`src/rtl/memwb_pipe_stage.sv`:
```
// MEM/WB pipeline stage: valid/ready handshake, stall, flush, writeback data/enable.
// Optional macro MEMWB_SKID_EN selects a 2-entry skid buffer with a registered o_ready.
module memwb_pipe_stage #(
    parameter int DATA_W = 32,
    parameter int RD_W   = 5
) (
    input  logic              clk,
    input  logic              rst,
    input  logic              flush,
    input  logic              i_valid,
    output logic              o_ready,
    input  logic [DATA_W-1:0] i_ddata,
    input  logic [DATA_W-1:0] i_aluo,
    input  logic [DATA_W-1:0] i_imm,
    input  logic [RD_W-1:0]   i_rd,
    input  logic              i_mem_t_reg,
    input  logic              i_reg_w,
    input  logic              i_rd_in,
    output logic              o_valid,
    input  logic              i_ready,
    output logic [DATA_W-1:0] o_ddata,
    output logic [DATA_W-1:0] o_aluo,
    output logic [DATA_W-1:0] o_imm,
    output logic [RD_W-1:0]   o_rd,
    output logic              o_mem_t_reg,
    output logic              o_reg_w,
    output logic              o_rd_in,
    output logic [DATA_W-1:0] o_wb_data,
    output logic              o_wb_we
);

    typedef struct packed {
        logic [DATA_W-1:0] ddata;
        logic [DATA_W-1:0] aluo;
        logic [DATA_W-1:0] imm;
        logic [RD_W-1:0]   rd;
        logic              mem_t_reg;
        logic              reg_w;
        logic              rd_in;
    } entry_t;

    localparam int ENTRY_W = $bits(entry_t);

    function automatic logic [DATA_W-1:0] wb_select(input entry_t e);
        if (e.mem_t_reg) begin
            return e.ddata;
        end else if (e.rd_in) begin
            return e.imm;
        end else begin
            return e.aluo;
        end
    endfunction

    entry_t in_s;
    entry_t head_r;
    logic   valid_r;

    assign in_s = {i_ddata, i_aluo, i_imm, i_rd, i_mem_t_reg, i_reg_w, i_rd_in};

    assign o_valid     = valid_r;
    assign o_ddata     = head_r.ddata;
    assign o_aluo      = head_r.aluo;
    assign o_imm       = head_r.imm;
    assign o_rd        = head_r.rd;
    assign o_mem_t_reg = head_r.mem_t_reg;
    assign o_reg_w     = head_r.reg_w;
    assign o_rd_in     = head_r.rd_in;
    assign o_wb_data   = wb_select(head_r);
    // x0 is hard-wired zero, so writes to it are never issued
    assign o_wb_we     = valid_r & i_ready & head_r.reg_w & (head_r.rd != {RD_W{1'b0}});

`ifdef MEMWB_SKID_EN
    typedef enum logic [1:0] {
        EMPTY = 2'd0,
        FULL  = 2'd1,
        SKID  = 2'd2
    } state_t;

    state_t state_r;
    state_t state_nxt_s;
    entry_t skid_r;
    logic   ready_r;
    logic   load_head_s;
    logic   load_skid_s;
    logic   move_skid_s;

    assign o_ready = ready_r;

    // Next-state and load-select decode; flush overrides every transition
    always_comb begin
        state_nxt_s = state_r;
        load_head_s = 1'b0;
        load_skid_s = 1'b0;
        move_skid_s = 1'b0;
        if (flush) begin
            state_nxt_s = EMPTY;
        end else begin
            case (state_r)
                EMPTY: begin
                    if (i_valid) begin
                        load_head_s = 1'b1;
                        state_nxt_s = FULL;
                    end else begin
                        state_nxt_s = EMPTY;
                    end
                end
                FULL: begin
                    if (i_valid && i_ready) begin
                        load_head_s = 1'b1;
                        state_nxt_s = FULL;
                    end else if (i_valid) begin
                        load_skid_s = 1'b1;
                        state_nxt_s = SKID;
                    end else if (i_ready) begin
                        state_nxt_s = EMPTY;
                    end else begin
                        state_nxt_s = FULL;
                    end
                end
                SKID: begin
                    if (i_ready) begin
                        move_skid_s = 1'b1;
                        state_nxt_s = FULL;
                    end else begin
                        state_nxt_s = SKID;
                    end
                end
                default: begin
                    state_nxt_s = EMPTY;
                end
            endcase
        end
    end

    // State, handshake flops and entry storage
    always_ff @(posedge clk) begin
        if (rst) begin
            state_r <= EMPTY;
            ready_r <= 1'b1;
            valid_r <= 1'b0;
            head_r  <= {ENTRY_W{1'b0}};
            skid_r  <= {ENTRY_W{1'b0}};
        end else begin
            state_r <= state_nxt_s;
            ready_r <= (state_nxt_s != SKID);
            valid_r <= (state_nxt_s != EMPTY);
            if (load_head_s) begin
                head_r <= in_s;
            end else if (move_skid_s) begin
                head_r <= skid_r;
            end
            if (load_skid_s) begin
                skid_r <= in_s;
            end
        end
    end
`else
    logic accept_s;
    logic drain_s;

    assign o_ready  = i_ready | ~valid_r;
    assign accept_s = i_valid & o_ready & ~flush;
    assign drain_s  = valid_r & i_ready;

    // Single-entry register; a flushed beat is not loaded
    always_ff @(posedge clk) begin
        if (rst) begin
            valid_r <= 1'b0;
            head_r  <= {ENTRY_W{1'b0}};
        end else begin
            if (flush) begin
                valid_r <= 1'b0;
            end else if (accept_s) begin
                valid_r <= 1'b1;
            end else if (drain_s) begin
                valid_r <= 1'b0;
            end
            if (accept_s) begin
                head_r <= in_s;
            end
        end
    end
`endif

endmodule
```
`config.mk`:
```
export PLATFORM = ihp-sg13g2
export DESIGN_NAME = memwb_pipe_stage
export DESIGN_NICKNAME = d
export VERILOG_FILES = /design/src/rtl/memwb_pipe_stage.sv
export SDC_FILE = /design/constraint.sdc
export NUM_CORES = 1
export LEC_CHECK = 0
export ABC_AREA = 1
export BUFFER_PORTS_ARGS = -buffer_cell sg13g2_buf_1
export CAP_MARGIN = 0
export CORE_MARGIN = 25
export CORE_UTILIZATION = 35
export CTS_CLUSTER_SIZE = 6
export DETAILED_ROUTE_END_ITERATION = 10
export GPL_TIMING_DRIVEN = 0
export MAX_ROUTING_LAYER = Metal4
export SLEW_MARGIN = 10
export SYNTH_ARGS = -nofsm -noshare
export SYNTH_HDL_FRONTEND = slang
export SYNTH_SLANG_ARGS = --single-unit
```
`constraint.sdc`:
```
create_clock -name clk -period 1.1 [get_ports clk]
set_input_delay 0.22 -clock clk [delete_from_list [all_inputs] [get_ports clk]]
set_output_delay 0.22 -clock clk [all_outputs]
set_load 0.03 [all_outputs]
```
==> key figures, run 1 <==
Critical path
  • Path type of the worst setup path: flop to primary output
  • Critical Path AT: 1100 ps
  • Sort of element at the end of the critical path: primary output
  • Worst endpoint required time: ~880 ps
  • Type of element launching the critical path: flop
  • Highest fanout seen on the critical path: 8

Floorplanning
  • # Taps: 0
  • Overall die height: 231.5 um
  • Count of boundary I/O pins: 248
  • Area inside the core boundary: 32150 sq um
  • Die footprint: 53580 sq um
  • Num rows: 47
  • Starting density of the core: 0.3585
  • Horizontal die dimension: 231.5 um

Power and ir drop
  • Static power due to leakage: roughly 1100 nW
  • Clock group share of total power: 0.305
  • Combinational group share of total power: 0.192
  • Internal power of the cells: between 8 and 9 mW
  • Net switching fraction of the power: 0.2215
  • Net load switching power: 2.460 mW
  • Overall power after layout: 11.11 mW
  • Share of power burned in registers: 0.503
  • Peak supply drop: 0.008324 V
  • Power density cells: 657.4 nW/um^2

Run
  • Total of max-cap violations: 0

Place
  • Routability cong.: 0.7095
  • Count of buffers from port buffering: 247
  • Placed Cells: 1236
  • Area of placed instances: about 14000 sq um
  • Setup slack at placement: -815.1 ps
  • Half-perimeter wire length after detailed placement: 30.98 mm

CTS
  • CTS tree: done
  • Maximum level of the CTS H-tree: 4
  • CTS Root Buffer Type: buf_8
  • Count of clock tree sinks: 105
  • Clock buffer count from CTS: 17
  • Clk slew on worst S/H paths: 30 ps
  • Clock latency reported for the late side of the worst-skew pair: around 300 ps
  • Worst-case clock buffer depth: 2

Route
  • Final routed wire length divided by cell count: 29.04 um
  • DRC violations left: 0
  • Routed Wire Length: 37.18 mm
  • Detailed-route via count: between 6k and 7k
  • Number of optimization iterations in the first detailed-route pass: 5
  • Vias per std cell: 5.038
  • Drt initial violations: 332
  • Final ANT Viol Nets: 0

STA
  • Count of endpoints failing setup in the final report: 32
  • Total negative slack: -5559 ps
  • F_max: 757.8 MHz
  • Final clock period utilization by the worst path: 1.200
  • Max-fanout violation count: 1
  • Final critical-path required period: approximately 1300 ps
  • Max-slew violation count: 0
  • Normalized max-slew margin: 0.9157
  • Worst hold margin: 102.2 ps
  • Worst Max-Slew Pin Slew: 211.4 ps
  • Worst-case clock skew: 3.991 ps
  • Slack of the critical path: -219.6 ps
  • Final number of hold-violating endpoints: 0
  • RSZ-0062 raised after global routing: true

Final layout
  • Ant. Diodes: 0
  • Final net count: 1384
  • Area added between synthesis and finish: 46.56%
  • Number of fill cells: 1913
  • Final non-filler cell area: 16890 sq um
  • Fraction of layout instances using a drive strength above 1: 0.1938
  • Finished Core Util: 0.5255
  • Finished Layout Cells: 1280

Global routing
  • Total global routing overflow: 0
  • Pin count of the biggest net entering global routing: 17
  • Global-route wire length before repair: 52.55 mm
  • All-layer global routing usage: 0.1242
  • Number of antenna violations at the first check in global routing: 0
  • Number of global-route vias before repair: roughly 6.7k

Yosys
  • Cell taking the most area after synthesis: dfrbpq_1
  • Synth top area share: 0.4463
  • Synth Flop Type: dfrbpq_1
  • Most repeated cell in the gate-level netlist after synthesis: nand2_1
  • List of most frequent post-synthesis cells: nand2_1 (142), inv_1 (138), dfrbpq_1 (105), nand3_1 (105), nor2b_1 (99)
  • Yosys warning total: 1
  • Average size of a mapped cell: 13.92 sq um
  • Summed instance area of the synthesized netlist: about 12000 sq um
  • Number of distinct library cells after synthesis: 21
  • Number of flip-flops and latches in the synthesized netlist: 105
  • Proportion of synthesized chip area in sequential cells: 0.4463
  • Synthesized instance count: a little over 800
  • Top area cells in the synthesized netlist: dfrbpq_1 (45%), nand2_1 (8.9%), nand3_1 (8.3%)

Run status
  • Result of the run: finished, violations left
  • Violated checks: fanout limit, setup timing

Min path
  • Worst hold path type: input pin to flop
cell type report:
type | instances | area (sq um) | share of cell area
Multi-Input combinational cell | 521 | 4904 | 0.2903
Clock buffer | 17 | 749.3 | 0.04436
Tie cell | 105 | 762.0 | 0.04511
Timing Repair Buffer | 324 | 3288 | 0.1946
Buffer | 61 | 1208 | 0.07153
Clock inverter | 7 | 38.10 | 0.002255
Sequential cell | 105 | 5149 | 0.3048
Inverter | 140 | 794.7 | 0.04704
power groups by stage:
stage	clock [mW]	combinational (mW)	sequential (mW)
3_3_place_gp	0	1.72	5.61
2_1_floorplan	0	0.965	5.81
5_1_grt	3.59	2.31	5.60
4_1_cts	3.45	2.03	5.58
6_report	3.39	2.14	5.58
3_5_place_dp	0	1.79	5.62
layer usage:
metal	GRT usage	wire length (um)	vias to the layer above
Metal3	0.1476	17010	163
Metal4	0.001362	1346	0
Metal5	-	0	-
Metal1	-	-	3414
Metal2	0.2173	18820	2871
worst max-delay path: stages, from the launching register on:
cell and delay, ps:
dfrbpq_2 190, buf_8 80, buf_16 80, buf_16 70, buf_16 70, a21oi_1 100
a22oi_1 90, buf_4 110
path summary, 6_finish.rpt:
check / start / end / slack (ps) / depth (start not counted)
worst max-delay path: o_mem_t_reg / o_wb_data[10] / -220 / 7
worst min-delay path: i_valid / o_valid / 100 / 3
worst max register to register: o_valid / o_ddata[22] / 40 / 10
worst min register to register: o_rd[2] / o_rd[2] / 370 / 2
cells in the final DEF (no fill, tap or decap), types with 16 or more instances in the layout:
| cell type | n |
|---|---|
| a21oi_1 | 18 |
| nand2b_1 | 45 |
| nand2_1 | 132 |
| nor2b_1 | 89 |
| inv_1 | 144 |
| buf_8 | 22 |
| buf_2 | 56 |
| nand3_1 | 105 |
| dfrbpq_1 | 102 |
| nand2_2 | 39 |
| buf_1 | 258 |
| nand2b_2 | 27 |
| tiehi | 105 |
| a21oi_2 | 16 |
| buf_4 | 21 |
| a22oi_1 | 32 |
| buf_16 | 45 |
cells by family after synthesis:
family	count (synthesis)	share of synthesized area
flip-flops	105	0.4463
other	1	0.0006297
AO/OA/AOI/OAI	66	0.05688
AND/OR/NAND/NOR	455	0.3547
buffers and inverters	201	0.1415
what timing repair did:
action | in CTS | in global routing
pin swaps | 8 | 12
hold buffers | 0 | 0
setup buffers | 11 | 11
endpoints found under the setup margin | 132 | 112
resized for setup | 168 | 68
(Power assumes the default switching activity.)
==> run 2, diff against run 1 <==
--- a/config.mk
+++ b/config.mk
@@ -14,6 +14,8 @@
 export DETAILED_ROUTE_END_ITERATION = 10
 export GPL_TIMING_DRIVEN = 0
 export MAX_ROUTING_LAYER = Metal4
+export PLACE_DENSITY = 0.59
+export SETUP_SLACK_MARGIN = 0.5
 export SLEW_MARGIN = 10
 export SYNTH_ARGS = -nofsm -noshare
 export SYNTH_HDL_FRONTEND = slang
==> key figures, run 2 (synthesis gave the netlist of run 1 again) <==
Run status
  • Result of the run: finished, violations left (unchanged)
  • Violated checks: fanout limit, setup timing (unchanged)

CTS
  • CTS Root Buffer Type: buf_8 (unchanged)
  • Maximum level of the CTS H-tree: 4 (unchanged)
  • Clock latency reported for the late side of the worst-skew pair: 310 ps (was 300 ps)
  • Count of clock tree sinks: 105 (unchanged)
  • Worst-case clock buffer depth: 2 (unchanged)
  • Hold-fix buffers at CTS: 0 (unchanged)
  • Clock buffer count from CTS: 17 (unchanged)
  • CTS tree: done (unchanged)
  • Clk slew on worst S/H paths: 30 ps (about the same)

Critical path
  • Sort of element at the end of the critical path: primary output (unchanged)
  • Highest cell delay on the worst timing path: 190 ps (about the same)
  • Type of element launching the critical path: flop (unchanged)
  • Cell with the largest stage delay on the worst path: dfrbpq_2 (unchanged)
  • Highest fanout seen on the critical path: 8 (unchanged)
  • CP dominant cell by count: buf_16 (unchanged)
  • Worst flop-to-flop path startpoint: o_valid (unchanged)
  • Worst endpoint required time: 880 ps (about the same)
  • Critical-path cell list: buf_8 -> buf_16 -> buf_16 -> buf_16 -> a21oi_1 -> a22oi_1 -> buf_2 (was buf_8 -> buf_16 -> buf_16 -> buf_16 -> a21oi_1 -> a22oi_1 -> buf_4)
  • FF-to-FF path depth: 11 (was 10)
  • Flop2flop setup slack: -10 ps (was 40 ps)
  • Path type of the worst setup path: flop to primary output (unchanged)
  • Critical Path AT: 1100 ps (about the same)
  • Worst r2r dst: o_imm[13] (was o_ddata[22])

Power and ir drop
  • Overall power after layout: 12.03 mW (was 11.11 mW)
  • Static power due to leakage: 964.0 nW (was 1070 nW)
  • Peak supply drop: 0.01777 V (was 0.008324 V)
  • Power density cells: 582.4 nW/um^2 (was 657.4 nW/um^2)

Global routing
  • Global-route wire length before repair: 54.26 mm (was 52.55 mm)
  • All-layer global routing usage: 0.1283 (was 0.1242)
  • Number of global-route vias before repair: 6736 (was 6668)
  • Pin count of the biggest net entering global routing: 17 (unchanged)
  • Total global routing overflow: 0 (unchanged)
  • Number of antenna violations at the first check in global routing: 0 (unchanged)

Place
  • Routability cong.: 0.6926 (was 0.7095)
  • Count of buffers from port buffering: 247 (unchanged)
  • Setup slack at placement: -922.1 ps (was -815.1 ps)
  • Half-perimeter wire length after detailed placement: 31.40 mm (was 30.98 mm)
  • Placed Cells: 1236 (unchanged)

Final layout
  • Most frequent cells in the layout: buf_1 (149), inv_1 (143), buf_8 (139), nand2_1 (126) (was buf_1 (258), inv_1 (144), nand2_1 (132), nand3_1 (105), tiehi (105))
  • Ant. Diodes: 0 (unchanged)
  • Most common cell after layout, fill and taps aside: buf_1 (unchanged)
  • Final net count: 1412 (was 1384)
  • Finished Layout Cells: 1315 (was 1280)
  • Fraction of layout instances using a drive strength above 1: 0.3863 (was 0.1938)
  • Area added between synthesis and finish: 79.18% (was 46.56%)
  • Number of fill cells: 1612 (was 1913)

Route
  • Number of optimization iterations in the first detailed-route pass: 4 (was 5)
  • Routed Wire Length: 39.24 mm (was 37.18 mm)
  • DRC violations left: 0 (unchanged)
  • Routed wire length on Metal4: 1.254 mm (was 1.346 mm)
  • Metal3 wirelength from detailed routing: 17.08 mm (was 17.01 mm)
  • Detailed-route via count: 6533 (was 6448)
  • Wire length on Metal2: 20.91 mm (was 18.82 mm)
  • Final routed wire length divided by cell count: 29.84 um (was 29.04 um)
  • Vias per std cell: 4.968 (was 5.038)
  • Drt initial violations: 298 (was 332)
  • Final ANT Viol Nets: 0 (unchanged)

Floorplanning
  • Count of boundary I/O pins: 248 (unchanged)
  • Die footprint: 53580 sq um (unchanged)
  • Horizontal die dimension: 231.5 um (unchanged)
  • Num rows: 47 (unchanged)
  • Overall die height: 231.5 um (unchanged)
  • Starting density of the core: 0.3585 (unchanged)
  • # Taps: 0 (unchanged)
  • Area inside the core boundary: 32150 sq um (unchanged)

Min path
  • Worst hold path type: input pin to flop (unchanged)
  • Worst Hold Launch: i_valid (unchanged)
  • Hold Crit Endpoint: o_valid (unchanged)
  • Min-Delay Path Depth: 3 (unchanged)

STA
  • Worst-case clock skew: 7.685 ps (was 3.991 ps)
  • Final critical-path required period: 1316 ps (was 1320 ps)
  • Final clock period utilization by the worst path: 1.196 (was 1.200)
  • Total negative slack: -5669 ps (was -5559 ps)
  • Final number of hold-violating endpoints: 0 (unchanged)
  • Worst hold margin: 111.9 ps (was 102.2 ps)
  • RSZ-0062 raised after global routing: true (unchanged)
  • Max-fanout violation count: 1 (unchanged)
  • Max-slew violation count: 0 (unchanged)
  • Worst Max-Slew Pin Slew: 213.7 ps (was 211.4 ps)
  • Slack of the critical path: -215.7 ps (was -219.6 ps)
  • F_max: 760.1 MHz (was 757.8 MHz)
  • Normalized max-slew margin: 0.9148 (was 0.9157)
  • Count of endpoints failing setup in the final report: 34 (was 32)

Run
  • Total of max-cap violations: 0 (unchanged)
[run 2: cell types whose count changed in the layout (fill, tap and decap cells not counted), moves of 9 or more]
cell | previous run | this run
dfrbpq_1 | 102 | 3
buf_8 | 22 | 139
dfrbpq_2 | 3 | 102
buf_16 | 45 | 80
buf_2 | 56 | 46
nor2b_1 | 89 | 80
nor2b_2 | 15 | 24
buf_1 | 258 | 149
[run 2: worst max-delay path by stage]
stage,start,to,cells past startpoint
after floorplan,o_rd_in,o_wb_data[0],4
after CTS,o_mem_t_reg,o_wb_data[8],7
after global placement,i_valid,o_imm[22],10
after global routing,o_mem_t_reg,o_wb_data[15],7
final,o_mem_t_reg,o_wb_data[15],7
after detailed placement,i_ready,o_ddata[0],12
[run 2: layout make-up]
type / instances / area, sq um / share of cell area
repair buffers: 352 / 6345 / 0.3072
flip-flops and latches: 105 / 5329 / 0.2580
multi-input cells: 521 / 4966 / 0.2404
plain buffers: 61 / 1595 / 0.07722
inverters: 140 / 818.3 / 0.03962
clock buffers: 24 / 800.2 / 0.03874
tie cells: 105 / 762.0 / 0.03690
clock inverters: 7 / 38.10 / 0.001845
[run 2: worst max-delay path: cells and delay by family (launching register included)]
family / cells / cell delay, ps
compound gates: 2 / 150
flops: 1 / 190
buf+inv: 5 / 440
[run 2: power breakdown]
part | internal, mW | switching, mW | total [mW]
Clock | 2.27 | 1.24 | 3.52
Sequential | 5.54 | 0.170 | 5.71
Combinational | 1.58 | 1.22 | 2.80
[run 2: what timing repair did]
action / 4_1_cts / 5_1_grt
gates resized for setup: 302 / 427
setup buffers: 20 / 28
endpoints found under the setup margin: 244 / 244
pin swaps: 25 / 22
[run 2: metrics by stage]
stage	cell area [sq um]	utilization
6_report	20650	0.6424
5_1_grt	20650	0.6424
4_1_cts	18060	0.5617
3_5_place_dp	14900	0.4635
3_3_place_gp	14490	0.4506
2_1_floorplan	12690	-
[run 2: layer usage]
layer / track usage / vias to the layer above / part of all wire
Metal4: 0.003444 / 0 / 0.032
Metal2: 0.2251 / 2923 / 0.53
Metal1: - / 3477 / -
Metal3: 0.1505 / 133 / 0.44
Metal5: - / - / 0
==> run 3, diff against run 2 <==
==> constraint.sdc (replaced) <==
create_clock -name clk -period 1.3 [get_ports clk]
set_input_delay 0.26 -clock clk [delete_from_list [all_inputs] [get_ports clk]]
set_output_delay 0.26 -clock clk [all_outputs]
set_load 0.03 [all_outputs]
==> key figures, run 3 (synthesis gave the netlist of run 1 again) <==
Run status
  • Result of the run: finished, violations left (unchanged)
  • Violated checks: fanout limit, setup timing (unchanged)

STA
  • Final critical-path required period: 1353 ps
  • F_max: 739.0 MHz
  • Count of endpoints failing setup in the final report: 25 (was 34)
  • Slack of the critical path: -53.17 ps (was -215.7 ps)
  • Worst Max-Slew Pin Slew: 230.1 ps (was 213.7 ps)
  • Max-slew violation count: 0 (unchanged)
  • RSZ-0062 raised after global routing: true (unchanged)
  • Worst-case clock skew: 3.417 ps (was 7.685 ps)
  • Final number of hold-violating endpoints: 0 (unchanged)
  • Final clock period utilization by the worst path: 1.041
  • Worst hold margin: 163.8 ps (was 111.9 ps)
  • Normalized max-slew margin: 0.9082 (was 0.9148)
  • Max-fanout violation count: 1 (unchanged)

Route
  • Drt initial violations: 370 (was 298)
  • Number of optimization iterations in the first detailed-route pass: 5 (was 4)
  • Final ANT Viol Nets: 0 (unchanged)
  • Detailed-route via count: 6557 (was 6533)
  • DRC violations left: 0 (unchanged)
  • Vias per std cell: 4.964 (was 4.968)
  • Final routed wire length divided by cell count: 29.93 um (was 29.84 um)
  • Routed Wire Length: 39.53 mm (was 39.24 mm)

Min path
  • Worst Hold Launch: i_valid (unchanged)
  • Hold Crit Endpoint: o_valid (unchanged)
  • Worst hold path type: input pin to flop (unchanged)
  • Min-Delay Path Depth: 3 (unchanged)

Global routing
  • Pin count of the biggest net entering global routing: 17 (unchanged)
  • Global-route wire length before repair: 53.29 mm (was 54.26 mm)
  • Number of antenna violations at the first check in global routing: 0 (unchanged)
  • All-layer global routing usage: 0.1265 (was 0.1283)
  • Total global routing overflow: 0 (unchanged)
  • Number of global-route vias before repair: 6629 (was 6736)

Critical path
  • Critical-path cell list: buf_2 -> buf_2 -> buf_8 -> buf_16 -> a21oi_2 -> a22oi_1 -> buf_2 (was buf_8 -> buf_16 -> buf_16 -> buf_16 -> a21oi_1 -> a22oi_1 -> buf_2)
  • Highest cell delay on the worst timing path: 200 ps (was 190 ps)
  • Family with the most delay on the worst path: buffers and inverters (unchanged)
  • CP dominant cell by count: buf_2 (was buf_16)
  • CP Buf/Inv Count: 5 (unchanged)
  • FF-to-FF path depth: 11 (unchanged)
  • Worst flop-to-flop path startpoint: o_valid (unchanged)
  • Worst endpoint required time: 1040 ps (was 880 ps)
  • Critical Path AT: 1090 ps (was 1100 ps)
  • Highest fanout seen on the critical path: 8 (unchanged)
  • Type of element launching the critical path: flop (unchanged)
  • Flop2flop setup slack: 150 ps (was -10 ps)
  • Path type of the worst setup path: flop to primary output (unchanged)
  • Sort of element at the end of the critical path: primary output (unchanged)
  • Worst r2r dst: o_ddata[27] (was o_imm[13])
  • Cell with the largest stage delay on the worst path: dfrbpq_2 (unchanged)

Final layout
  • Finished Layout Cells: 1321 (was 1315)
  • Area added between synthesis and finish: 81.57% (was 79.18%)
  • Fraction of layout instances using a drive strength above 1: 0.3914 (was 0.3863)
  • Final non-filler cell area: 20930 sq um (was 20650 sq um)
  • Most common cell after layout, fill and taps aside: buf_1 (unchanged)
  • Number of fill cells: 1568 (was 1612)
  • Most frequent cells in the layout: buf_1 (152), inv_1 (144), buf_8 (143), nand2_1 (129) (was buf_1 (149), inv_1 (143), buf_8 (139), nand2_1 (126))
  • Ant. Diodes: 0 (unchanged)
  • Final net count: 1417 (was 1412)

Floorplanning
  • Overall die height: 231.5 um (unchanged)
  • Area inside the core boundary: 32150 sq um (unchanged)
  • Die footprint: 53580 sq um (unchanged)
  • Count of boundary I/O pins: 248 (unchanged)
  • Horizontal die dimension: 231.5 um (unchanged)
  • # Taps: 0 (unchanged)
  • Num rows: 47 (unchanged)
  • Starting density of the core: 0.3585 (unchanged)

Place
  • Area of placed instances: 14840 sq um (was 14900 sq um)
  • Half-perimeter wire length after detailed placement: 30.91 mm (was 31.40 mm)
  • Routability cong.: 0.6993 (was 0.6926)
  • Count of buffers from port buffering: 247 (unchanged)
  • Placed Cells: 1236 (unchanged)
  • Setup slack at placement: -713.3 ps (was -922.1 ps)

CTS
  • Worst-case clock buffer depth: 2 (unchanged)
  • Clk slew on worst S/H paths: 30 ps (about the same)
  • Clock latency reported for the late side of the worst-skew pair: 300 ps (was 310 ps)
  • Clock buffer count from CTS: 17 (unchanged)
  • Count of clock tree sinks: 105 (unchanged)
  • CTS Root Buffer Type: buf_8 (unchanged)
  • CTS tree: done (unchanged)
  • Maximum level of the CTS H-tree: 4 (unchanged)

Power and ir drop
  • Power density cells: 489.4 nW/um^2 (was 582.4 nW/um^2)
  • Peak supply drop: 0.01707 V (was 0.01777 V)
  • Overall power after layout: 10.24 mW (was 12.03 mW)
  • Static power due to leakage: 958.2 nW (was 964.0 nW)

Run
  • Total of max-cap violations: 0 (unchanged)
[run 3: how the worst max path moves through the flow]
stage | from | to | slack (ps) | cells past startpoint
after floorplan | o_rd_in | o_wb_data[0] | 340 | 4
after global placement | i_valid | o_aluo[12] | 90 | 10
after detailed placement | i_valid | o_ddata[0] | -710 | 12
after CTS | o_mem_t_reg | o_wb_data[17] | -60 | 6
after global routing | o_rd_in | o_wb_data[17] | -140 | 7
final | o_mem_t_reg | o_wb_data[29] | -50 | 7
[run 3: stage by stage]
stage               TNS [ps]    util
floorplan                  0       -
global placement           0  0.4488
detailed placement    -46740  0.4617
CTS                    -1346  0.5639
global route           -3064  0.6510
finish                -584.9  0.6510
[run 3: power breakdown]
part / internal [mW] / total [mW] / switching (mW)
Combinational: 1.38 / 2.43 / 1.05
Clock: 1.93 / 2.98 / 1.05
Sequential: 4.69 / 4.84 / 0.148
[run 3: cell type report]
class	instances	area, sq um	share of cell area
timing repair buffer	357	6648	0.3176
tie	105	762.0	0.03641
buffer	61	1546	0.07386
clock inverter	7	38.10	0.001821
sequential	105	5333	0.2548
clock buffer	25	807.4	0.03858
multi-input combinational	521	4990	0.2384
inverter	140	805.6	0.03849
[run 3: layer usage]
layer / global-route usage / routed length (um) / up-vias
Metal1: - / - / 3496
Metal2: 0.2200 / 21050 / 2955
Metal3: 0.1525 / 17580 / 106
Metal4: 0 / 904 / 0
Metal5: - / 0 / -
[run 3: timing repair]
action	CTS	global route
gates resized for setup	304	446
setup buffers	31	22
hold buffers	0	0
pin swaps	20	20
endpoints found under the setup margin	243	243
[run 3: worst reg2reg max path: stages, from the launching register on]
cell and delay (ps):
dfrbpq_2 210, nand2_2 60, buf_8 100, nand2_2 60, buf_8 90, buf_16 70
buf_16 80, buf_16 70, buf_16 70, buf_16 80, nand2_2 30, nor2b_1 110
